--- src/rtl/ones_pattern_tx.sv ---
// Serial test-pattern transmitter: count (0..10) in, 10-bit word with that many ones out MSB-first.
// Optional build macro ONES_PATTERN_TX_ROTATE_EN rotates each loaded pattern right by a per-accept counter.
module ones_pattern_tx #(
  parameter int WIDTH = 10,
  parameter int CNT_W = 4
) (
  input  logic             clk,
  input  logic             rst_n,
  input  logic             in_valid,
  output logic             in_ready,
  input  logic [CNT_W-1:0] in_count,
  output logic             out_valid,
  input  logic             out_ready,
  output logic             out_bit,
  output logic             out_last,
  output logic [WIDTH-1:0] out_word,
  output logic             err
);

  typedef enum logic {IDLE, SHIFT} state_e;

  localparam logic [CNT_W-1:0] MAXN = CNT_W'(WIDTH);
  localparam logic [3:0]       LAST = 4'(WIDTH-1);

  state_e           state_q, state_d;
  logic [WIDTH-1:0] shreg_q, shreg_d;
  logic [WIDTH-1:0] word_q, word_d;
  logic [3:0]       idx_q, idx_d;
  logic             err_q, err_d;
  logic [CNT_W-1:0] n;
  logic [WIDTH-1:0] base, pat;
  logic             accept, xfer;

`ifdef ONES_PATTERN_TX_ROTATE_EN
  logic [3:0] rot_q;

  // Right rotation: result bit j takes source bit (j + r) mod WIDTH.
  function automatic logic [WIDTH-1:0] rotr(input logic [WIDTH-1:0] v, input logic [3:0] r);
    logic [WIDTH-1:0] o;
    int s;
    o = '0;
    for (int j = 0; j < WIDTH; j++) begin
      s = j + int'(r);
      if (s >= WIDTH) s = s - WIDTH;
      o[j] = v[s];
    end
    return o;
  endfunction

  always_ff @(posedge clk or negedge rst_n) begin
    if (!rst_n)      rot_q <= '0;
    else if (accept) rot_q <= (rot_q == LAST) ? 4'd0 : rot_q + 4'd1;
  end

  assign pat = rotr(base, rot_q);
`else
  assign pat = base;
`endif

  assign in_ready  = (state_q == IDLE);
  assign out_valid = (state_q == SHIFT);
  assign out_bit   = out_valid & shreg_q[WIDTH-1];
  assign out_last  = out_valid & (idx_q == LAST);
  assign out_word  = word_q;
  assign err       = err_q;
  assign accept    = in_valid & in_ready;
  assign xfer      = out_valid & out_ready;
  assign n         = (in_count > MAXN) ? MAXN : in_count;

  // N ones packed into the MSBs.
  always_comb begin
    base = '0;
    for (int i = 0; i < WIDTH; i++) base[WIDTH-1-i] = (i < int'(n));
  end

  always_comb begin
    state_d = state_q;
    shreg_d = shreg_q;
    word_d  = word_q;
    idx_d   = idx_q;
    err_d   = 1'b0;
    case (state_q)
      IDLE: if (accept) begin
        state_d = SHIFT;
        shreg_d = pat;
        word_d  = pat;
        idx_d   = '0;
        err_d   = (in_count > MAXN);
      end
      SHIFT: if (xfer) begin
        shreg_d = shreg_q << 1;
        idx_d   = idx_q + 4'd1;
        if (idx_q == LAST) state_d = IDLE;
      end
      default: state_d = IDLE;
    endcase
  end

  always_ff @(posedge clk or negedge rst_n) begin
    if (!rst_n) begin
      state_q <= IDLE;
      shreg_q <= '0;
      word_q  <= '0;
      idx_q   <= '0;
      err_q   <= 1'b0;
    end else begin
      state_q <= state_d;
      shreg_q <= shreg_d;
      word_q  <= word_d;
      idx_q   <= idx_d;
      err_q   <= err_d;
    end
  end

endmodule
--- config.mk ---
export PLATFORM = asap7
export DESIGN_NAME = ones_pattern_tx
export DESIGN_NICKNAME = d
export VERILOG_FILES = /design/src/rtl/ones_pattern_tx.sv
export SDC_FILE = /design/constraint.sdc
export NUM_CORES = 1
export LEC_CHECK = 0
export BUFFER_PORTS_ARGS = -buffer_cell BUFx3_ASAP7_75t_R
export CORE_ASPECT_RATIO = 1.2
export CORE_MARGIN = 1
export CORE_UTILIZATION = 55
export CORNER = TC
export DETAILED_ROUTE_END_ITERATION = 10
export PLACE_DENSITY_LB_ADDON = 0.15
export SYNTH_ARGS = -nofsm -noshare
export SYNTH_HDL_FRONTEND = slang
export SYNTH_SLANG_ARGS = --single-unit
--- constraint.sdc ---
# times in ps, capacitances in fF
create_clock -name clk -period 220 [get_ports clk]
set_input_delay 11 -clock clk [delete_from_list [all_inputs] [get_ports clk]]
set_output_delay 11 -clock clk [all_outputs]
set_load 1 [all_outputs]
==> results of run 1 <==
tightest hold or removal path, cell delays in order:
cell and delay [ps]:
BUFx2 15, BUFx3 21, OAI21x1 18, OAI21x1 8
kinds of logic (layout without fill, tap and decap cells):
| group | after synthesis | count (layout) | synth area share |
|---|---|---|---|
| AOI/OAI and AO/OA | 40 | 40 | 0.267 |
| buffers and inverters | 36 | 83 | 0.114 |
| and+or+nand+nor | 31 | 31 | 0.147 |
| DFF | 26 | 26 | 0.470 |
| other | 1 | 26 | 0.00209 |
Yosys cell counts (2+ instances only):
master,number,area share
DFFASRHQNx1,26,0.47
INVx1,25,0.052
AND3x1,8,0.033
NAND2x1,7,0.029
OA21x2,6,0.029
AND2x2,5,0.021
AO21x1,5,0.021
AO31x2,4,0.045
AOI21x1,4,0.022
OA211x2,4,0.022
OA31x2,4,0.042
OAI21x1,4,0.022
BUFx6f,3,0.021
NOR2x1,3,0.013
OAI22x1,3,0.021
AO221x1,2,0.014
AOI22x1,2,0.014
BUFx2,2,0.0070
BUFx3,2,0.0084
OR3x1,2,0.0084
OR5x1,2,0.011
per-layer routing:
metal  up-vias  GRT usage  share of wire
M1         569          -              -
M2         829      0.144           0.32
M3          82      0.154           0.56
M4          19     0.0161          0.073
M5           0     0.0278          0.038
M6           0          0              0
M7           -          0              0
timing repair:
action | CTS | global route
endpoints found under the hold margin | 33 | 6
setup buffers | 5 | 6
endpoints found under the setup margin | 12 | 22
hold buffers | 12 | 1
gates resized for setup | 4 | 12
gates cloned | 0 | 0
pin swaps | 4 | 2
area by class of cell:
cell class / count / area, um2 / share of cell area
clock buffer: 4 / 0.394 / 0.0140
inverter: 27 / 1.25 / 0.0447
multi-input combinational: 71 / 9.08 / 0.324
sequential: 26 / 9.86 / 0.351
tap: 48 / 1.40 / 0.0499
tie: 26 / 1.14 / 0.0405
timing repair buffer: 52 / 4.93 / 0.176
through the flow:
step	instances	cell area [um2]	TNS (ps)	total power, mW	hold WS, ps
2_1_floorplan	159	22.0	0	0.401	-10.2
4_1_cts	247	26.9	-50.5	0.543	0.263
5_1_grt	254	28.1	-302	0.572	0.311
3_5_place_dp	226	24.9	-45.0	0.462	21.8
3_3_place_gp	226	24.9	-20.7	0.457	21.3
6_report	254	28.1	-214	0.555	0.351
how the worst max path moves through the flow:
stage | startpoint | end | depth (start not counted)
floorplan | out_valid | shreg_q[5] | 5
global placement | out_valid | shreg_q[0] | 4
detailed placement | out_valid | shreg_q[9] | 4
CTS | out_valid | out_last | 5
global route | out_valid | out_last | 5
finish | out_valid | out_last | 5
state kept, by name, summed over array words and instances, names as in the netlist:
signal / count
out_word: 10
idx_q: 4
err: 1
out_valid: 1
shreg_q: 10
report_power, final:
part | switching, mW | leakage [nW] | total [mW] | internal [mW]
registers | 0.0426 | 4.55 | 0.246 | 0.204
logic | 0.101 | 18.2 | 0.239 | 0.138
clock network | 0.0407 | 0.443 | 0.0701 | 0.0294
==> results.toml, run 1 <==
[yosys]
syn_avg_cell_area_um2 = 0.156
ys_ff_latch = 26
synth_area_um2 = 21.0
synth_cell_type_count = 32
synthFlopType = "DFFASRHQNx1"
async_reset_ff_frac = 1.00
seq_area_frac_synth = 0.470
syn_inst = 134
yosys_warnings = 1

[critical_path]
crit_required_ps = 209
slowest_stage = "DFFASRHQNx1"
ff2ff_path_depth = 6
path_buf_inv = 4
path_delay_family = "flip-flops"
reg2reg_from = "out_valid"
path_cells = "BUFx6f -> INVx4 -> BUFx12f -> AND5x2 -> BUFx3"
cpPeakStageDelay_ps = 75
worstPathMaxFanout = 2
worst-r2r-setup-slack_ps = -19
critPathCaptureType = "primary output"
crit_type = "reg -> out"
cp-start-kind = "flip-flop"
rr_endpoint = "shreg_q[4]"
worstPathArrival_ps = 232

[sta]
skew_ps = 5.09
finalHoldViolCount = 0
setup_viol = 21
final-max-slew-violation-count = 0
tightestPinTransition_ps = 113
fin_ws_ps = -23.0
finalCritPeriodShare = 1.10
slew_headroom = 0.646
fin_crit_ps = 243
max_freq_mhz = 4120
rsz0062_at_grt = "true"

[layout]
syn_to_final_growth_pct = 33.9
final_common_cell = "BUFx3"
fillers = 163
final_cell_mix = "BUFx3 (32), DFFASRHQNx1 (26), TIEHIx1 (26)"
post-route-util = 0.778
fin_nets = 215
drive_gt1_frac = 0.432
antennaDiodeCount = 0

[floorplanning]
die_w_um = 7.63
dieHeight_um = 8.76
num_rows = 24
io_pins = 23
initial_utilization = 0.581
core_area_um2 = 36.0
die_area_um2 = 66.9

[clock_network]
clkTransAtPathRegs_ps = 43
htree_levels = 1
clk_path_buf_depth = 2
clk_latency_ps = 51
cts_tree = "built"
cts_sinks = 26
cts_root_buffer = "BUFx2"
cts_buffers = 3

[place]
io_buffers = 22
pre_cts_slack_ps = -7.40
dpl.hpwl_um = 283
place.gp.congestion = 0.484

[routing]
routed_wl_um = 399
drtAntennaViolNets = 0
firstDrtPassIters = 2
dr.first_iter.drc_count = 23
drc = 0
num_vias = 1499
viasPerCell = 5.90
dr_wl_m4_um = 29
m2_length_um = 129
wire_per_inst_um = 1.57
m3RoutedLength_um = 225

[pwr]
power_leakage_nw = 23.2
p_per_area_nw_per_um2 = 19800
ir_drop_mv = 7.66

[global_routing]
grt_pass1_vias = 1418
grt_pass1_wl_um = 613
grt_max_degree = 27
overflow = 0
grtUsageTotal = 0.0707

[hold_path]
hold_start = "in_count[1]"
hold_depth = 4
min_to = "shreg_q[0]"
hp-class = "in -> reg"

[status]
violations = "negative setup slack"
status = "complete, but fails checks"

[job]
max_cap_viol_count = 0
Note: power is estimated with default switching activity, not from simulation.
==> run 2, diff against run 1 <==
Settings changed: HOLD_SLACK_MARGIN from default to 5.0.
==> results.toml, run 2 (synthesis gave the netlist of run 1 again) <==
[critical_path]
cp-start-kind = "flip-flop"
crit_type = "reg -> out"
worstPathArrival_ps = 231
path_depth = 5
slowest_stage = "DFFASRHQNx1"
crit_required_ps = 209
worst-r2r-setup-slack_ps = -18
worstPathMaxFanout = 2
ff2ff_path_depth = 6
cpPeakStageDelay_ps = 74
critPathCaptureType = "primary output"
path_cells = "BUFx6f -> INVx4 -> BUFx12f -> AND5x2 -> BUFx3"
path_delay_family = "flip-flops"
path_buf_inv = 4
rr_endpoint = "shreg_q[4]"
reg2reg_from = "out_valid"

[routing]
drc = 0
num_vias = 1549
dr.first_iter.drc_count = 33
firstDrtPassIters = 3
wire_per_inst_um = 1.64
routed_wl_um = 421
drtAntennaViolNets = 0
dr_wl_m4_um = 31
m2_length_um = 137
m3RoutedLength_um = 238
viasPerCell = 6.03

[pwr]
p_total_mw = 0.557
p_comb_frac = 0.432
p_per_area_nw_per_um2 = 19700
internal-power_mw = 0.371
ir_drop_mv = 7.92
pwr-share-seq = 0.442
switching_power_mw = 0.186
power.share.switching = 0.334
power_leakage_nw = 23.4
clkPwrFrac = 0.126

[sta]
finalHoldViolCount = 0
max_freq_mhz = 4130
tightestPinTransition_ps = 111
final-max-slew-violation-count = 0
rsz0062_at_grt = "true"
skew_ps = 4.78
setup_viol = 21
finalCritPeriodShare = 1.10
slew_headroom = 0.652
fin_crit_ps = 242
fin_ws_ps = -22.4

[clock_network]
clk_path_buf_depth = 2
clk_latency_ps = 50
clkTransAtPathRegs_ps = 42
htree_levels = 1
cts_root_buffer = "BUFx2"
cts_buffers = 3
cts_tree = "built"
cts_sinks = 26

[global_routing]
grt_max_degree = 27
grtUsageTotal = 0.0728
overflow = 0
grt_pass1_vias = 1459
grt_pass1_wl_um = 631

[layout]
fillers = 165
final_common_cell = "BUFx3"
post-route-util = 0.784
antennaDiodeCount = 0
fin_nets = 218
drive_gt1_frac = 0.440
syn_to_final_growth_pct = 34.9
final_cell_mix = "BUFx3 (32), DFFASRHQNx1 (26), TIEHIx1 (26)"

[floorplanning]
die_area_um2 = 66.9
initial_utilization = 0.581
io_pins = 23
die_w_um = 7.63
core_area_um2 = 36.0
num_rows = 24
dieHeight_um = 8.76

[status]
violations = "negative setup slack"
status = "complete, but fails checks"

[place]
pre_cts_slack_ps = -7.40
io_buffers = 22
dpl.hpwl_um = 283
place.gp.congestion = 0.484

[hold_path]
hold_depth = 4
hold_start = "out_ready"
hp-class = "in -> reg"
min_to = "out_valid"

[job]
max_cap_viol_count = 0
## run 2: power by group through the flow
stage | Sequential, mW | Combinational [mW] | Clock (mW)
6_report | 0.246 | 0.241 | 0.0700
4_1_cts | 0.245 | 0.228 | 0.0708
3_5_place_dp | 0.250 | 0.212 | 0
5_1_grt | 0.249 | 0.250 | 0.0738
3_3_place_gp | 0.249 | 0.208 | 0
2_1_floorplan | 0.244 | 0.157 | 0
## run 2: how the worst max path moves through the flow
stage | start | end | slack, ps
CTS | out_valid | out_last | -19
finish | out_valid | out_last | -22
floorplan | out_valid | shreg_q[5] | 10
detailed placement | out_valid | shreg_q[9] | -7
global route | out_valid | out_last | -29
global placement | out_valid | shreg_q[0] | -4
## run 2: stage by stage
stage          hold slack (ps)  instances  setup TNS [ps]  instance area [um2]
2_1_floorplan            -10.2        159               0                 22.0
3_3_place_gp              21.3        226           -20.7                 24.9
3_5_place_dp              21.8        226           -45.0                 24.9
4_1_cts                   8.31        251           -50.4                 27.2
5_1_grt                   6.32        257            -312                 28.3
6_report                  6.72        257            -217                 28.3
## run 2: tightest hold or removal path, delay by kind of cell
| kind | cells | cell delay, ps |
|---|---|---|
| AOI/OAI and AO/OA | 1 | 14 |
| buffers and inverters | 3 | 55 |
## run 2: timing repair
action / CTS / global route
setup endpoints to repair: 12 / 22
gates resized for setup: 4 / 12
setup buffers: 5 / 6
hold endpoints to repair: 40 / 0
pin swaps: 4 / 2
hold buffers: 16 / 0
## run 2: cell type report
type                    instances  area [um2]  area share
inverters                      27        1.25      0.0444
flip-flops and latches         26        9.86       0.349
clock buffers                   4       0.394      0.0139
tie cells                      26        1.14      0.0402
well taps                      48        1.40      0.0495
repair buffers                 55        5.15       0.182
multi-input cells              71        9.08       0.321
## run 2: metal layers
metal	track usage	vias to the layer above	part of all wire
M4	0.0148	19	0.074
M5	0.0278	0	0.033
M6	0	0	0
M7	0	-	0
M1	-	575	-
M3	0.164	96	0.57
M2	0.144	859	0.33
==> run 3, diff against run 2 <==
Settings changed: BUFFER_PORTS_ARGS -buffer_cell BUFx3_ASAP7_75t_R to -buffer_cell BUFx2_ASAP7_75t_R, TNS_END_PERCENT from default to 5.
==> results.toml, run 3 (synthesis gave the netlist of run 1 again) <==
[sta]
fin_ws_ps = -19.2
finalHoldViolCount = 0
fin_crit_ps = 239
max_freq_mhz = 4180
finalCritPeriodShare = 1.09
slew_headroom = 0.643
skew_ps = 4.17
setup_viol = 13
whs_ps = 9.11
rsz0062_at_grt = "true"
tightestPinTransition_ps = 114
final-max-slew-violation-count = 0

[clock_network]
htree_levels = 1
cts_tree = "built"
cts_buffers = 3
clkTransAtPathRegs_ps = 43
cts_sinks = 26
clk_latency_ps = 50
cts_root_buffer = "BUFx2"
clk_path_buf_depth = 2

[routing]
dr.first_iter.drc_count = 40
wire_per_inst_um = 1.58
drtAntennaViolNets = 0
firstDrtPassIters = 2
m2_length_um = 133
drc = 0
viasPerCell = 5.98
routed_wl_um = 394
m3RoutedLength_um = 221
num_vias = 1495
dr_wl_m4_um = 23

[critical_path]
cp-startpoint = "out_valid"
worstPathMaxFanout = 2
crit_end = "out_last"
rr_endpoint = "shreg_q[5]"
cp-start-kind = "flip-flop"
ff2ff_path_depth = 5
worstPathArrival_ps = 228
worst-r2r-setup-slack_ps = -13
crit_required_ps = 209
reg2reg_from = "out_valid"
crit_type = "reg -> out"
critPathCaptureType = "primary output"

[floorplanning]
num_rows = 24
die_w_um = 7.63
die_area_um2 = 66.9
core_area_um2 = 36.0
io_pins = 23
initial_utilization = 0.581
dieHeight_um = 8.76

[pwr]
ir_drop_mv = 9.17
power_leakage_nw = 20.5
p_per_area_nw_per_um2 = 19900
p_total_mw = 0.538

[layout]
finalInstanceArea_um2 = 27.0
syn_to_final_growth_pct = 29.1
final_common_cell = "BUFx2"
post-route-util = 0.750
final_cells = 250
drive_gt1_frac = 0.411
fin_nets = 211
final_cell_mix = "BUFx2 (37), DFFASRHQNx1 (26), TIEHIx1 (26)"
antennaDiodeCount = 0

[global_routing]
grt_max_degree = 27
grtUsageTotal = 0.0734
grt_pass1_vias = 1399
grt_pass1_wl_um = 635
overflow = 0

[status]
status = "complete, but fails checks"
violations = "negative setup slack"

[job]
max_cap_viol_count = 0

[place]
place.gp.congestion = 0.493
placed_cells = 228
dpl.hpwl_um = 296
io_buffers = 22
placement.cell_area_um2 = 24.8

[hold_path]
hp-class = "in -> reg"
-- run 3: worst min path at each step --
stage                        endpoint  slack (ps)  cells after the start         from
after floorplan                   err         -10                      0        rst_n
after global placement    out_word[9]          32                      1        rst_n
after detailed placement  out_word[9]          32                      1        rst_n
after CTS                         err           5                      3  in_count[2]
after global routing         idx_q[2]           8                      4     in_valid
final                        idx_q[2]           9                      4     in_valid
-- run 3: metal layers --
metal  vias up  part of all wire  global-route usage
M1         561                 -                   -
M2         839              0.34               0.146
M3          73              0.56               0.166
M4          22             0.058              0.0161
M5           0             0.041              0.0266
M6           0                 0                   0
M7           -                 0                   0
-- run 3: repair_timing --
action	CTS	global route
hold endpoints to repair	33	1
setup buffers	4	0
hold buffers	13	1
gates resized for setup	5	3
pin swaps	0	1
endpoints found under the setup margin	12	17
-- run 3: final cells by class --
class                   count  area, um2
clock buffers               4      0.394
tie cells                  26       1.14
flip-flops and latches     26       9.86
multi-input cells          71       8.95
repair buffers             48       4.05
inverters                  27       1.25
well taps                  48       1.40
fillers                   174       9.00
-- run 3: report_power, final --
group / total, mW / switching (mW) / leakage [nW] / internal (mW)
sequential: 0.247 / 0.0431 / 4.55 / 0.204
combinational: 0.221 / 0.0990 / 15.5 / 0.122
clock: 0.0702 / 0.0408 / 0.443 / 0.0294
-- run 3: through the flow --
| step | TNS (ps) | setup slack, ps |
|---|---|---|
| floorplan | 0 | 10.3 |
| global placement | 0 | 0.858 |
| detailed placement | -6.47 | -1.78 |
| CTS | -84.0 | -17.3 |
| global route | -190 | -26.1 |
| finish | -114 | -19.2 |
-- run 3: worst max-delay path, stage by stage (launching register included) --
cell and delay [ps]:
DFFASRHQNx1 74, BUFx6f 26, INVx4 8, BUFx12f 15, AND5x2 35, BUFx3 19
